### config.mk
export PLATFORM = asap7
export DESIGN_NAME = mult_div_unit
export DESIGN_NICKNAME = d
export VERILOG_FILES = /design/src/rtl/mult_div_unit.sv
export SDC_FILE = /design/constraint.sdc
export NUM_CORES = 1
export LEC_CHECK = 0
export BUFFER_PORTS_ARGS = -buffer_cell BUFx2_ASAP7_75t_R
export CAP_MARGIN = 10
export CORE_MARGIN = 1.5
export CORE_UTILIZATION = 33
export CORNER = TC
export CTS_CLUSTER_DIAMETER = 20
export DETAILED_ROUTE_END_ITERATION = 6
export HOLD_SLACK_MARGIN = 2.0
export PLACE_DENSITY = 0.49
export SYNTH_ARGS = -nofsm -noshare
export SYNTH_HDL_FRONTEND = slang
export SYNTH_SLANG_ARGS = --single-unit
### constraint.sdc
# times in ps, capacitances in fF
create_clock -name Clk -period 855 [get_ports Clk]
set_input_delay 42.75 -clock Clk [delete_from_list [all_inputs] [get_ports Clk]]
set_output_delay 42.75 -clock Clk [all_outputs]
set_load 3 [all_outputs]
### src/rtl/mult_div_unit.sv
// Iterative HI/LO multiply/divide: WIDTH shift-add/subtract steps on magnitudes, then one sign-fix cycle.
// Define MULDIV_FAST_MULT_EN to route MULT/MULTU through a single-cycle multiplier (division stays iterative).
module mult_div_unit #(
  parameter int WIDTH = 32
) (
  input  logic             Clk,
  input  logic             Reset,
  input  logic             Start,
  input  logic [2:0]       Op,
  input  logic [WIDTH-1:0] OperandA,
  input  logic [WIDTH-1:0] OperandB,
  output logic             Busy,
  output logic             Done,
  output logic             DivZero,
  output logic [WIDTH-1:0] Hi,
  output logic [WIDTH-1:0] Lo
);
  localparam int CW = $clog2(WIDTH) + 1;

  typedef enum logic [1:0] {IDLE, RUN, FINISH} state_t;
  state_t state, nextState;

  logic [CW-1:0]      count;
  logic               isDiv, negA, negB, divByZero;
  logic [WIDTH-1:0]   rawA, stepOperand, accHi, accLo;
  logic [WIDTH-1:0]   hiReg, loReg;
  logic               doneReg, divZeroReg;
  logic               accept, startMulDiv, startSigned, lastStep;
  logic [WIDTH-1:0]   magA, magB;
  logic [WIDTH:0]     addSum, remShift;
  logic [WIDTH-1:0]   remDiff;
  logic               remGe;
  logic [2*WIDTH-1:0] prodMag, prodSigned;
  logic [WIDTH-1:0]   finHi, finLo;

  assign accept      = (state == IDLE) && Start;
  assign startMulDiv = accept && !Op[2];
  assign startSigned = !Op[0];
  assign lastStep    = (count == CW'(WIDTH - 1));
  // Unsigned WIDTH-bit magnitude still represents -2^(WIDTH-1) exactly.
  assign magA = (startSigned && OperandA[WIDTH-1]) ? -OperandA : OperandA;
  assign magB = (startSigned && OperandB[WIDTH-1]) ? -OperandB : OperandB;

  always_ff @(posedge Clk) begin
    if (Reset) state <= IDLE;
    else       state <= nextState;
  end

  always_comb begin
    nextState = state;
    case (state)
      IDLE: begin
        if (startMulDiv) begin
`ifdef MULDIV_FAST_MULT_EN
          nextState = Op[1] ? RUN : FINISH;
`else
          nextState = RUN;
`endif
        end
      end
      RUN:     if (lastStep) nextState = FINISH;
      FINISH:  nextState = IDLE;
      default: nextState = IDLE;
    endcase
  end

  always_comb begin
    Busy    = (state != IDLE);
    Done    = doneReg;
    DivZero = divZeroReg;
    Hi      = hiReg;
    Lo      = loReg;
  end

  // One iteration step: accHi is the partial product / running remainder, accLo the multiplier / quotient.
  always_comb begin
    addSum   = {1'b0, accHi} + (accLo[0] ? {1'b0, stepOperand} : '0);
    remShift = {accHi, accLo[WIDTH-1]};
    remGe    = (remShift >= {1'b0, stepOperand});
    remDiff  = remShift[WIDTH-1:0] - stepOperand;
  end

  always_comb begin
`ifdef MULDIV_FAST_MULT_EN
    prodMag = {{WIDTH{1'b0}}, stepOperand} * {{WIDTH{1'b0}}, accLo};
`else
    prodMag = {accHi, accLo};
`endif
    prodSigned = (negA ^ negB) ? -prodMag : prodMag;
    finHi = prodSigned[2*WIDTH-1:WIDTH];
    finLo = prodSigned[WIDTH-1:0];
    if (isDiv) begin
      if (divByZero) begin
        finHi = rawA;
        finLo = '1;
      end else begin
        finHi = negA ? -accHi : accHi;
        finLo = (negA ^ negB) ? -accLo : accLo;
      end
    end
  end

  always_ff @(posedge Clk) begin
    if (Reset) begin
      count       <= '0;
      isDiv       <= 1'b0;
      negA        <= 1'b0;
      negB        <= 1'b0;
      divByZero   <= 1'b0;
      rawA        <= '0;
      stepOperand <= '0;
      accHi       <= '0;
      accLo       <= '0;
      hiReg       <= '0;
      loReg       <= '0;
      doneReg     <= 1'b0;
      divZeroReg  <= 1'b0;
    end else begin
      doneReg <= 1'b0;
      case (state)
        IDLE: begin
          if (startMulDiv) begin
            count       <= '0;
            isDiv       <= Op[1];
            negA        <= startSigned && OperandA[WIDTH-1];
            negB        <= startSigned && OperandB[WIDTH-1];
            divByZero   <= Op[1] && (OperandB == '0);
            rawA        <= OperandA;
            divZeroReg  <= 1'b0;
            accHi       <= '0;
            accLo       <= Op[1] ? magA : magB;
            stepOperand <= Op[1] ? magB : magA;
          end else if (accept && Op == 3'd4) begin
            hiReg <= OperandA;
          end else if (accept && Op == 3'd5) begin
            loReg <= OperandA;
          end
        end
        RUN: begin
          count <= count + 1'b1;
          if (isDiv) begin
            accHi <= remGe ? remDiff : remShift[WIDTH-1:0];
            accLo <= {accLo[WIDTH-2:0], remGe};
          end else begin
            accHi <= addSum[WIDTH:1];
            accLo <= {addSum[0], accLo[WIDTH-1:1]};
          end
        end
        FINISH: begin
          hiReg   <= finHi;
          loReg   <= finLo;
          doneReg <= 1'b1;
          if (isDiv && divByZero) divZeroReg <= 1'b1;
        end
        default: ;
      endcase
    end
  end
endmodule
==> results of run 1 <==
==> critical path, delay by kind of cell, from the launching register on <==
kind | cells | cell delay, ps
buffers and inverters | 1 | 37
flip-flops | 1 | 130
adder cells (fa/ha/maj) | 1 | 32
AO/OA/AOI/OAI | 6 | 214
AND/OR/NAND/NOR | 2 | 98
XOR/XNOR | 1 | 30
==> synthesized netlist by cell type, drive strengths merged <==
cell type  number
AND2          169
AND3           85
AND4           41
AND5           13
AO21          263
AO211           2
AO22           10
AO221          47
AO222           7
AO31            3
AO32           39
AOI21          58
AOI211         41
AOI22           4
AOI221          1
BUF           225
DFFHQN        206
FA              2
INV           156
MAJ            32
NAND2         183
NAND3           4
NOR2          121
NOR3            4
OA21          103
OA211         154
OA22           27
OA222           2
OA31            3
OA33            1
OAI21          31
OAI22          13
OR2            67
OR3            80
OR4            24
OR5            14
XNOR2         241
XOR2           47
==> stage by stage <==
stage               hold WS [ps]  utilization  power (mW)  setup WS (ps)  area, µm²
global placement            57.0        0.336       0.729            281        303
floorplan                   51.9            -       0.668            222        299
CTS                         2.11        0.345       0.993            271        311
finish                      6.92        0.345       0.994            251        311
detailed placement          57.7        0.336       0.728            279        303
global route                2.98        0.345        1.02            241        311
==> per-layer routing <==
| layer | global-route usage | vias up | wire [µm] |
|---|---|---|---|
| M1 | - | 8825 | - |
| M2 | 0.233 | 14072 | 3810 |
| M3 | 0.220 | 1418 | 4990 |
| M4 | 0.0207 | 151 | 775 |
| M5 | 0.0137 | 0 | 184 |
| M6 | 0 | 0 | 0 |
| M7 | 0 | - | 0 |
==> power groups by stage <==
stage | Combinational (mW) | Sequential [mW] | Clock, mW
3_5_place_dp | 0.374 | 0.354 | 0
6_report | 0.379 | 0.346 | 0.269
3_3_place_gp | 0.375 | 0.354 | 0
5_1_grt | 0.392 | 0.347 | 0.279
2_1_floorplan | 0.337 | 0.331 | 0
4_1_cts | 0.377 | 0.346 | 0.271
==> state kept, by name, indices dropped and copies added (netlist names) <==
name         cells
DivZero          1
Done             1
Hi              32
Lo              32
accHi           32
accLo           32
count            6
divByZero        1
isDiv            1
negA             1
negB             1
rawA            32
state            2
stepOperand     32
==> logic make-up (layout without fill, tap and decap cells) <==
logic type	Yosys count	count (layout)	share of synthesized area
compound gates	809	809	0.307
xor+xnor	288	288	0.155
fa+ha+maj	34	34	0.0154
buf+inv	381	367	0.0779
flops	206	206	0.201
simple gates	805	805	0.244
==> area by class of cell <==
cell class                 instances  area [µm²]
fill                            4435         590
multi-input combinational       1936         216
sequential                       206        60.1
timing repair buffer             183        13.7
tap                              278        8.11
inverter                         156        6.87
clock buffer                      23        5.80
clock inverter                     5       0.933
==> how the worst max path moves through the flow <==
stage | slack [ps] | end | from | cells after the start
2_1_floorplan | 222 | accHi[29]$_SDFFE_PP0P_ | accLo[0]$_SDFFE_PP0P_ | 18
3_3_place_gp | 281 | accHi[6]$_SDFFE_PP0P_ | accHi[18]$_SDFFE_PP0P_ | 11
5_1_grt | 241 | accHi[6]$_SDFFE_PP0P_ | accHi[18]$_SDFFE_PP0P_ | 11
3_5_place_dp | 279 | accHi[11]$_SDFFE_PP0P_ | accHi[8]$_SDFFE_PP0P_ | 11
6_report | 251 | accHi[6]$_SDFFE_PP0P_ | accHi[18]$_SDFFE_PP0P_ | 11
4_1_cts | 271 | accHi[13]$_SDFFE_PP0P_ | accHi[18]$_SDFFE_PP0P_ | 11
==> metrics, run 1 <==
Crit-path slowest cell DFFHQNx1; part of the power in registers 0.348; 1st-iter DRT viols 620; Inst Count DP 2733; Clock Sinks 206; via count 24466; Pre-antenna DRT Iters 4; P_int 0.645 mW; Reg2Reg Depth 11; Final Skew 9.67 ps; largest cells by area after synthesis DFFHQNx1, XNOR2x2, AO21x1; sequential element share of the synthesized area 0.201; final antenna-violating net count 0; Hold-fix buffers, CTS 26; Max Slew Vio Count 0; total core area 901 µm²; max frequency 1660 MHz; DRC Markers 0; first-pass GRT wire length 13.7 mm; P&R area growth vs syn 4.08%; Worst Hold Class in -> reg; Slew headroom 0.195; Yosys top cell area share 0.201; worst-path maximum fanout 48; synthesized instance count 2523; # rows 111; Worst R2R Setup Slack 251 ps; post-layout min period 604 ps; Psw 0.349 mW; Worst EP arrival 674 ps; post-synth top area cell DFFHQNx1; Routed Wire Length 9.77 mm; vias in the first global route 20971; Setup crit start kind register; post-synthesis cell type count 44; setup TNS 0 ps; GP Congestion 0.596; #FFs+latches synth 206; CTS tree done; Post-CTS Setup Bufs 0; r2r startpoint accHi[18]$_SDFFE_PP0P_; most frequent cells in the layout AO21x1, XNOR2x2, DFFHQNx1; gr usage total 0.102; logic gate share of total power 0.381; largest net degree at the start of global routing 96; Initial Utilization 0.332; syn nets 2595; final hold viol count 0; Sw Ratio 0.351; worst path cell trace INVx1 -> AND2x2 -> MAJx2 -> AO21x1 -> AO21x1 -> AO221x1 -> AO21x2 -> AND2x2 -> XNOR2x2 -> OA21x2 -> AO21x1; Yosys warning total 1; Max-Cap Viols 0; Worst Tran Pin Value 257 ps; Worst-path clk slew 17 ps; # resized after CTS 0; Ports 137; final non-filler cell total 2787; Hold EP rawA[26]$_SDFFE_PP0P_; Via density 8.78; final setup fails 0; total global routing overflow 0; critical path class reg -> reg; Die Ht 33.1 µm; clock power share 0.271; routed len/inst 3.50 µm; area of the mapped netlist 299 µm²; Min-Delay Path Depth 2; critical path's largest stage delay 130 ps; worst skew pair latency 89 ps; reg2reg end accHi[6]$_SDFFE_PP0P_; nets 2571; PortBufs 136; Lkg Pwr 293 nW; status finished, final reports clean; die width 33.1 µm; CTS Buf Count 16; IR drop worst, VDD 1.26 mV; worst path required time 925 ps; root buffer selected by CTS BUFx8; hold_sp OperandA[26]; power per cell area 3190 nW/µm²; Most common cell on crit path AO21x1; share of cells above drive strength 1 0.428; H-tree levels 1; die area 1100 µm²; period utilisation layout 0.706; RSZ-0062 raised after global routing no; most common cell after layout, fill and taps aside AO21x1; HPWL after DPL 7.33 mm; Worst setup EP type register; ANT cells 0; syn_area_per_cell 0.119 µm²; Max clock buf depth 3
Power figures use the tool's default switching activity.
==> run 2: changes to the inputs <==
==> constraint.sdc (replaced) <==
# times in ps, capacitances in fF
create_clock -name Clk -period 590 [get_ports Clk]
set_input_delay 29.5 -clock Clk [delete_from_list [all_inputs] [get_ports Clk]]
set_output_delay 29.5 -clock Clk [all_outputs]
set_load 3 [all_outputs]
==> metrics, run 2 (synthesis results as in run 1) <==
status finished, final reports clean (unchanged); CTS tree done (unchanged); worst path required time 661 ps (was 925 ps); P&R area growth vs syn 7.21% (was 4.08%); Worst Hold Class in -> reg (unchanged); HPWL after DPL 7.55 mm (was 7.33 mm); Ports 137 (unchanged); die area 1100 µm² (unchanged); power per cell area 4660 nW/µm² (was 3190 nW/µm²); PortBufs 136 (unchanged); largest net degree at the start of global routing 112 (was 96); DRC Markers 0 (unchanged); CTS Buf Count 16 (unchanged); via count 25022 (was 24466); total global routing overflow 0 (unchanged); first-pass GRT wire length 14.1 mm (was 13.7 mm); Worst setup EP type register (unchanged); most frequent cells in the layout AO21x1, XNOR2x2, DFFHQNx1 (unchanged); Crit-path slowest cell DFFHQNx3 (was DFFHQNx1); Worst Tran Pin Value 245 ps (was 257 ps); Max Slew Vio Count 0 (unchanged); GP Congestion 0.605 (was 0.596); max frequency 1830 MHz (was 1660 MHz); period utilisation layout 0.926 (was 0.706); RSZ-0062 raised after global routing no (unchanged); Max-Cap Viols 0 (unchanged); Max clock buf depth 3 (unchanged); Slew headroom 0.235 (was 0.195); Worst EP arrival 617 ps (was 674 ps); nets 2667 (was 2571); Die Ht 33.1 µm (unchanged); final hold viol count 0 (unchanged); # rows 111 (unchanged); Post-CTS Setup Bufs 0 (unchanged); Via density 8.68 (was 8.78); # resized after CTS 0 (unchanged); critical path class reg -> reg (unchanged); Final Skew 10.8 ps (was 9.67 ps); Clock Sinks 206 (unchanged); final setup fails 0 (unchanged); worst path cell trace BUFx10 -> OR3x1 -> AND4x1 -> AOI22x1 -> AND4x1 -> AO21x1 -> AOI21x1 -> AO21x1 -> AO21x1 -> XOR2x2 -> AO32x1 -> AO31x2 (was INVx1 -> AND2x2 -> MAJx2 -> AO21x1 -> AO21x1 -> AO221x1 -> AO21x2 -> AND2x2 -> XNOR2x2 -> OA21x2 -> AO21x1); Routed Wire Length 10.0 mm (was 9.77 mm); critical path's largest stage delay 89 ps (was 130 ps); post-layout min period 546 ps (was 604 ps); final antenna-violating net count 0 (unchanged); worst-path maximum fanout 83 (was 48); setup TNS 0 ps (unchanged); vias in the first global route 21729 (was 20971); Worst-path clk slew 18 ps (was 17 ps); Most common cell on crit path AO21x1 (unchanged); most common cell after layout, fill and taps aside AO21x1 (unchanged); Lkg Pwr 308 nW (was 293 nW); gr usage total 0.104 (was 0.102); Pre-antenna DRT Iters 4 (unchanged); Post-DP Area 308 µm² (was 303 µm²); Setup crit start kind register (unchanged); worst skew pair latency 91 ps (was 89 ps); routed len/inst 3.47 µm (was 3.50 µm); Hold-fix buffers, CTS 66 (was 26); Finished Cell Area 321 µm² (was 311 µm²); Initial Utilization 0.332 (unchanged); root buffer selected by CTS BUFx8 (unchanged); 1st-iter DRT viols 595 (was 620); ANT cells 0 (unchanged); H-tree levels 1 (unchanged); total core area 901 µm² (unchanged); die width 33.1 µm (unchanged); share of cells above drive strength 1 0.449 (was 0.428); IR drop worst, VDD 2.09 mV (was 1.26 mV)
==> run 2: final timing paths <==
kind / startpoint / cells after the start / slack, ps / end
max: accLo[0]$_SDFFE_PP0P_ / 12 / 44 / accHi[30]$_SDFFE_PP0P_
min: OperandB[26] / 5 / 7 / accLo[26]$_SDFFE_PP0P_
max reg2reg: accLo[0]$_SDFFE_PP0P_ / 12 / 44 / accHi[30]$_SDFFE_PP0P_
min reg2reg: count[5]$_SDFFE_PP0P_ / 1 / 58 / count[5]$_SDFFE_PP0P_
==> run 2: critical path, delay by kind of cell, from the launching register on <==
family                 cells  cell delay [ps]
AND/OR/NAND/NOR            3              125
XOR/XNOR                   1               32
AO/OA/AOI/OAI              7              174
flip-flops                 1               89
buffers and inverters      1               49
==> run 2: stage by stage <==
stage                     power, mW  hold slack, ps  setup slack [ps]   util  cells
after floorplan               0.968            38.7             0.402      -   2523
after global routing           1.53            3.62              38.3  0.356   2883
after global placement         1.06            56.7              64.8  0.341   2789
after detailed placement       1.06            57.5              62.7  0.341   2789
final                          1.49            6.87              43.9  0.356   2883
after CTS                      1.49            2.05              56.8  0.356   2883
==> run 2: metal layers <==
layer  global-route usage  up-vias  wire [µm]  share of wire
M1                      -     9016          -              -
M6                      0        0          1        0.00010
M3                  0.217     1500       4940           0.49
M2                  0.247    14342       3970           0.40
M7                      0        -          0              0
M5                 0.0162        4        225          0.022
M4                 0.0212      160        862          0.086
==> run 2: final cells by class <==
type	count	area [µm²]
fillers	4435	581
multi-input cells	1936	216
flip-flops and latches	206	60.1
repair buffers	279	21.8
well taps	278	8.11
inverters	156	6.87
clock buffers	22	6.49
clock inverters	6	1.56
==> run 2: report_power, final <==
group | internal (mW) | switching, mW | leakage, nW | total [mW]
registers | 0.448 | 0.0415 | 46.0 | 0.490
logic | 0.287 | 0.284 | 251 | 0.572
clock network | 0.243 | 0.189 | 11.2 | 0.432
total | 0.979 | 0.514 | 308 | 1.49
==> run 3: changes to the inputs <==
--- a/config.mk
+++ b/config.mk
@@ -5,9 +5,9 @@
 export SDC_FILE = /design/constraint.sdc
 export NUM_CORES = 1
 export LEC_CHECK = 0
+export ABC_AREA = 1
 export BUFFER_PORTS_ARGS = -buffer_cell BUFx2_ASAP7_75t_R
 export CAP_MARGIN = 10
-export CORE_MARGIN = 1.5
 export CORE_UTILIZATION = 33
 export CORNER = TC
 export CTS_CLUSTER_DIAMETER = 20
==> metrics, run 3 <==
vias in the first global route 24098 (was 21729); share of cells above drive strength 1 0.256 (was 0.449); Clock Sinks 206 (unchanged); Sw Ratio 0.409 (was 0.344); post-layout min period 496 ps (was 546 ps); Worst setup EP type register (unchanged); DRC Markers 0 (unchanged); #FFs+latches synth 206 (unchanged); Reg2Reg Depth 14 (was 12); critical path class reg -> reg (unchanged); Max-Cap Viols 0 (unchanged); Worst-path clk slew 18 ps (about the same); pre-CTS WS 104 ps (was 62.7 ps); max frequency 2020 MHz (was 1830 MHz); setup slack after layout 94.4 ps (was 43.9 ps); logic gate share of total power 0.441 (was 0.383); Die Ht 34 µm (was 33.1 µm); die width 34 µm (was 33.1 µm); Worst EP arrival 566 ps (was 617 ps); number of filler cells placed in the layout 5304 (was 4435); post-synth top area cell DFFHQNx1 (unchanged); H-tree levels 1 (unchanged); gr usage total 0.118 (was 0.104); most common cell after layout, fill and taps aside INVx1 (was AO21x1); register area 60.1 µm² (about the same); via count 28372 (was 25022); IR drop worst, VDD 2.01 mV (was 2.09 mV); CTS tree done (unchanged); # resized after CTS 0 (unchanged); sequential element share of the synthesized area 0.178 (was 0.201); count leader, synth INVx1 (was AO21x1); Max Slew Vio Count 0 (unchanged); HPWL after DPL 9.49 mm (was 7.55 mm); worst path required time 661 ps (about the same); Final Skew 9.36 ps (was 10.8 ps); Commonest cells post-synth INVx1, AO21x1, NAND2x1 (was AO21x1, XNOR2x2, BUFx2); Initial Utilization 0.332 (about the same); status finished, final reports clean (unchanged); first-pass GRT wire length 16.3 mm (was 14.1 mm); Ports 137 (unchanged); routed len/inst 3.32 µm (was 3.47 µm); total core area 1020 µm² (was 901 µm²); largest cells by area after synthesis DFFHQNx1, AOI21x1, AO21x1 (was DFFHQNx1, XNOR2x2, AO21x1); Via density 8.02 (was 8.68); Yosys top cell area share 0.178 (was 0.201); Pre-antenna DRT Iters 5 (was 4); area of the multi-input gates 245 µm² (was 216 µm²); Lkg Pwr 333 nW (was 308 nW); Slew headroom 0.0851 (was 0.235); final hold viol count 0 (unchanged); part of the power in registers 0.315 (was 0.328); asr flop ratio synth 0 (unchanged); 1st-iter DRT viols 425 (was 595); final setup fails 0 (unchanged); root buffer selected by CTS BUFx8 (unchanged); # rows 118 (was 111); Post-CTS Setup Bufs 0 (unchanged); ANT cells 0 (unchanged); Setup crit start kind register (unchanged); total global routing overflow 0 (unchanged); syn nets 3211 (was 2595); Max clock buf depth 3 (unchanged); period utilisation layout 0.840 (was 0.926); Finished Cell Area 358 µm² (was 321 µm²); Worst Hold Class in -> reg (unchanged); P_int 0.898 mW (was 0.979 mW); final antenna-violating net count 0 (unchanged); synthesized instance count 3139 (was 2523); clock power share 0.244 (was 0.289); CTS Buf Count 15 (was 16); area of the mapped netlist 338 µm² (was 299 µm²); die area 1160 µm² (was 1100 µm²); Main synth FF type DFFHQNx1 (unchanged); P&R area growth vs syn 5.86% (was 7.21%); post-synthesis cell type count 45 (was 44); largest net degree at the start of global routing 90 (was 112); Routed Wire Length 11.7 mm (was 10.0 mm); nets 3306 (was 2667); Yosys warning total 1 (unchanged); worst-path maximum fanout 18 (was 83); Worst Tran Pin Value 293 ps (was 245 ps); RSZ-0062 raised after global routing no (unchanged); Psw 0.622 mW (was 0.514 mW); setup TNS 0 ps (unchanged); Hold-fix buffers, CTS 76 (was 66); most frequent cells in the layout INVx1, AO21x1, NAND2x1 (was AO21x1, XNOR2x2, DFFHQNx1); Min-Delay Path Depth 4 (was 5); power per cell area 4250 nW/µm² (was 4660 nW/µm²); PortBufs 136 (unchanged); syn_area_per_cell 0.108 µm² (was 0.119 µm²); worst skew pair latency 89 ps (was 91 ps); GP Congestion 0.629 (was 0.605); Post-DP Area 346 µm² (was 308 µm²)
## run 3: cell count changes after synthesis, moves of 64 or more
cell	delta
BUFx2	-80
OA211x2	-143
XOR2x2	+84
OR2x2	-64
INVx1	+251
AO21x1	+111
OA21x2	+87
XNOR2x2	-208
AOI21x1	+228
NAND2x1	+141
NOR2x1	+179
OAI21x1	+200
## run 3: kinds of logic after synthesis
family                   after synthesis  share of synthesized area
adder cells (fa/ha/maj)                6                    0.00276
AND/OR/NAND/NOR                     1018                      0.281
XOR/XNOR                             160                     0.0759
AO/OA/AOI/OAI                       1155                      0.365
buffers and inverters                594                     0.0977
flip-flops                           206                      0.178
## run 3: power by group through the flow
| stage | logic, mW | registers [mW] | clock network, mW |
|---|---|---|---|
| floorplan | 0.571 | 0.477 | 0 |
| global placement | 0.657 | 0.493 | 0 |
| detailed placement | 0.655 | 0.493 | 0 |
| CTS | 0.665 | 0.480 | 0.372 |
| global route | 0.694 | 0.480 | 0.387 |
| finish | 0.671 | 0.479 | 0.370 |
## run 3: metal layers
| metal | part of all wire | wire length [µm] | global-route usage | up-vias |
|---|---|---|---|---|
| M7 | 0 | 0 | 0 | - |
| M4 | 0.082 | 958 | 0.0253 | 160 |
| M3 | 0.49 | 5710 | 0.241 | 1526 |
| M2 | 0.41 | 4830 | 0.288 | 16148 |
| M5 | 0.019 | 225 | 0.0152 | 0 |
| M1 | - | - | - | 10538 |
| M6 | 0 | 0 | 0 | 0 |
## run 3: path summary, 6_finish.rpt
| kind | from | end | slack [ps] |
|---|---|---|---|
| setup reg to reg | accLo[0]$_SDFFE_PP0P_ | accHi[29]$_SDFFE_PP0P_ | 94 |
| hold reg to reg | Lo[14]$_SDFFE_PP0P_ | Lo[14]$_SDFFE_PP0P_ | 62 |
| setup / recovery | accLo[0]$_SDFFE_PP0P_ | accHi[29]$_SDFFE_PP0P_ | 94 |
| hold / removal | OperandB[10] | accLo[10]$_SDFFE_PP0P_ | 9 |
## run 3: area by class of cell
| cell class | instances | share of cell area |
|---|---|---|
| clock buffer | 18 | 0.0140 |
| clock inverter | 7 | 0.00285 |
| inverter | 417 | 0.0516 |
| multi-input combinational | 2339 | 0.684 |
| sequential | 206 | 0.168 |
| tap | 296 | 0.0241 |
| timing repair buffer | 255 | 0.0549 |
## run 3: critical path, stage by stage, from the launching register on
cell,delay [ps]
DFFHQNx2,101
INVx2,53
BUFx3,47
AO21x1,31
NAND2x1,32
NOR2x1,32
AND2x2,33
INVx1,12
OAI21x1,15
OR2x2,28
OAI21x1,17
OAI21x1,14
NOR2x1,20
OAI21x1,13
NAND2x1,16
## run 3: through the flow
step / utilization / hold WS, ps / std cells / total power, mW
2_1_floorplan: - / 36.4 / 3139 / 1.05
3_3_place_gp: 0.340 / 62.6 / 3437 / 1.15
3_5_place_dp: 0.340 / 61.8 / 3437 / 1.15
4_1_cts: 0.351 / 2.10 / 3538 / 1.52
5_1_grt: 0.351 / 3.80 / 3538 / 1.56
6_report: 0.351 / 8.70 / 3538 / 1.52
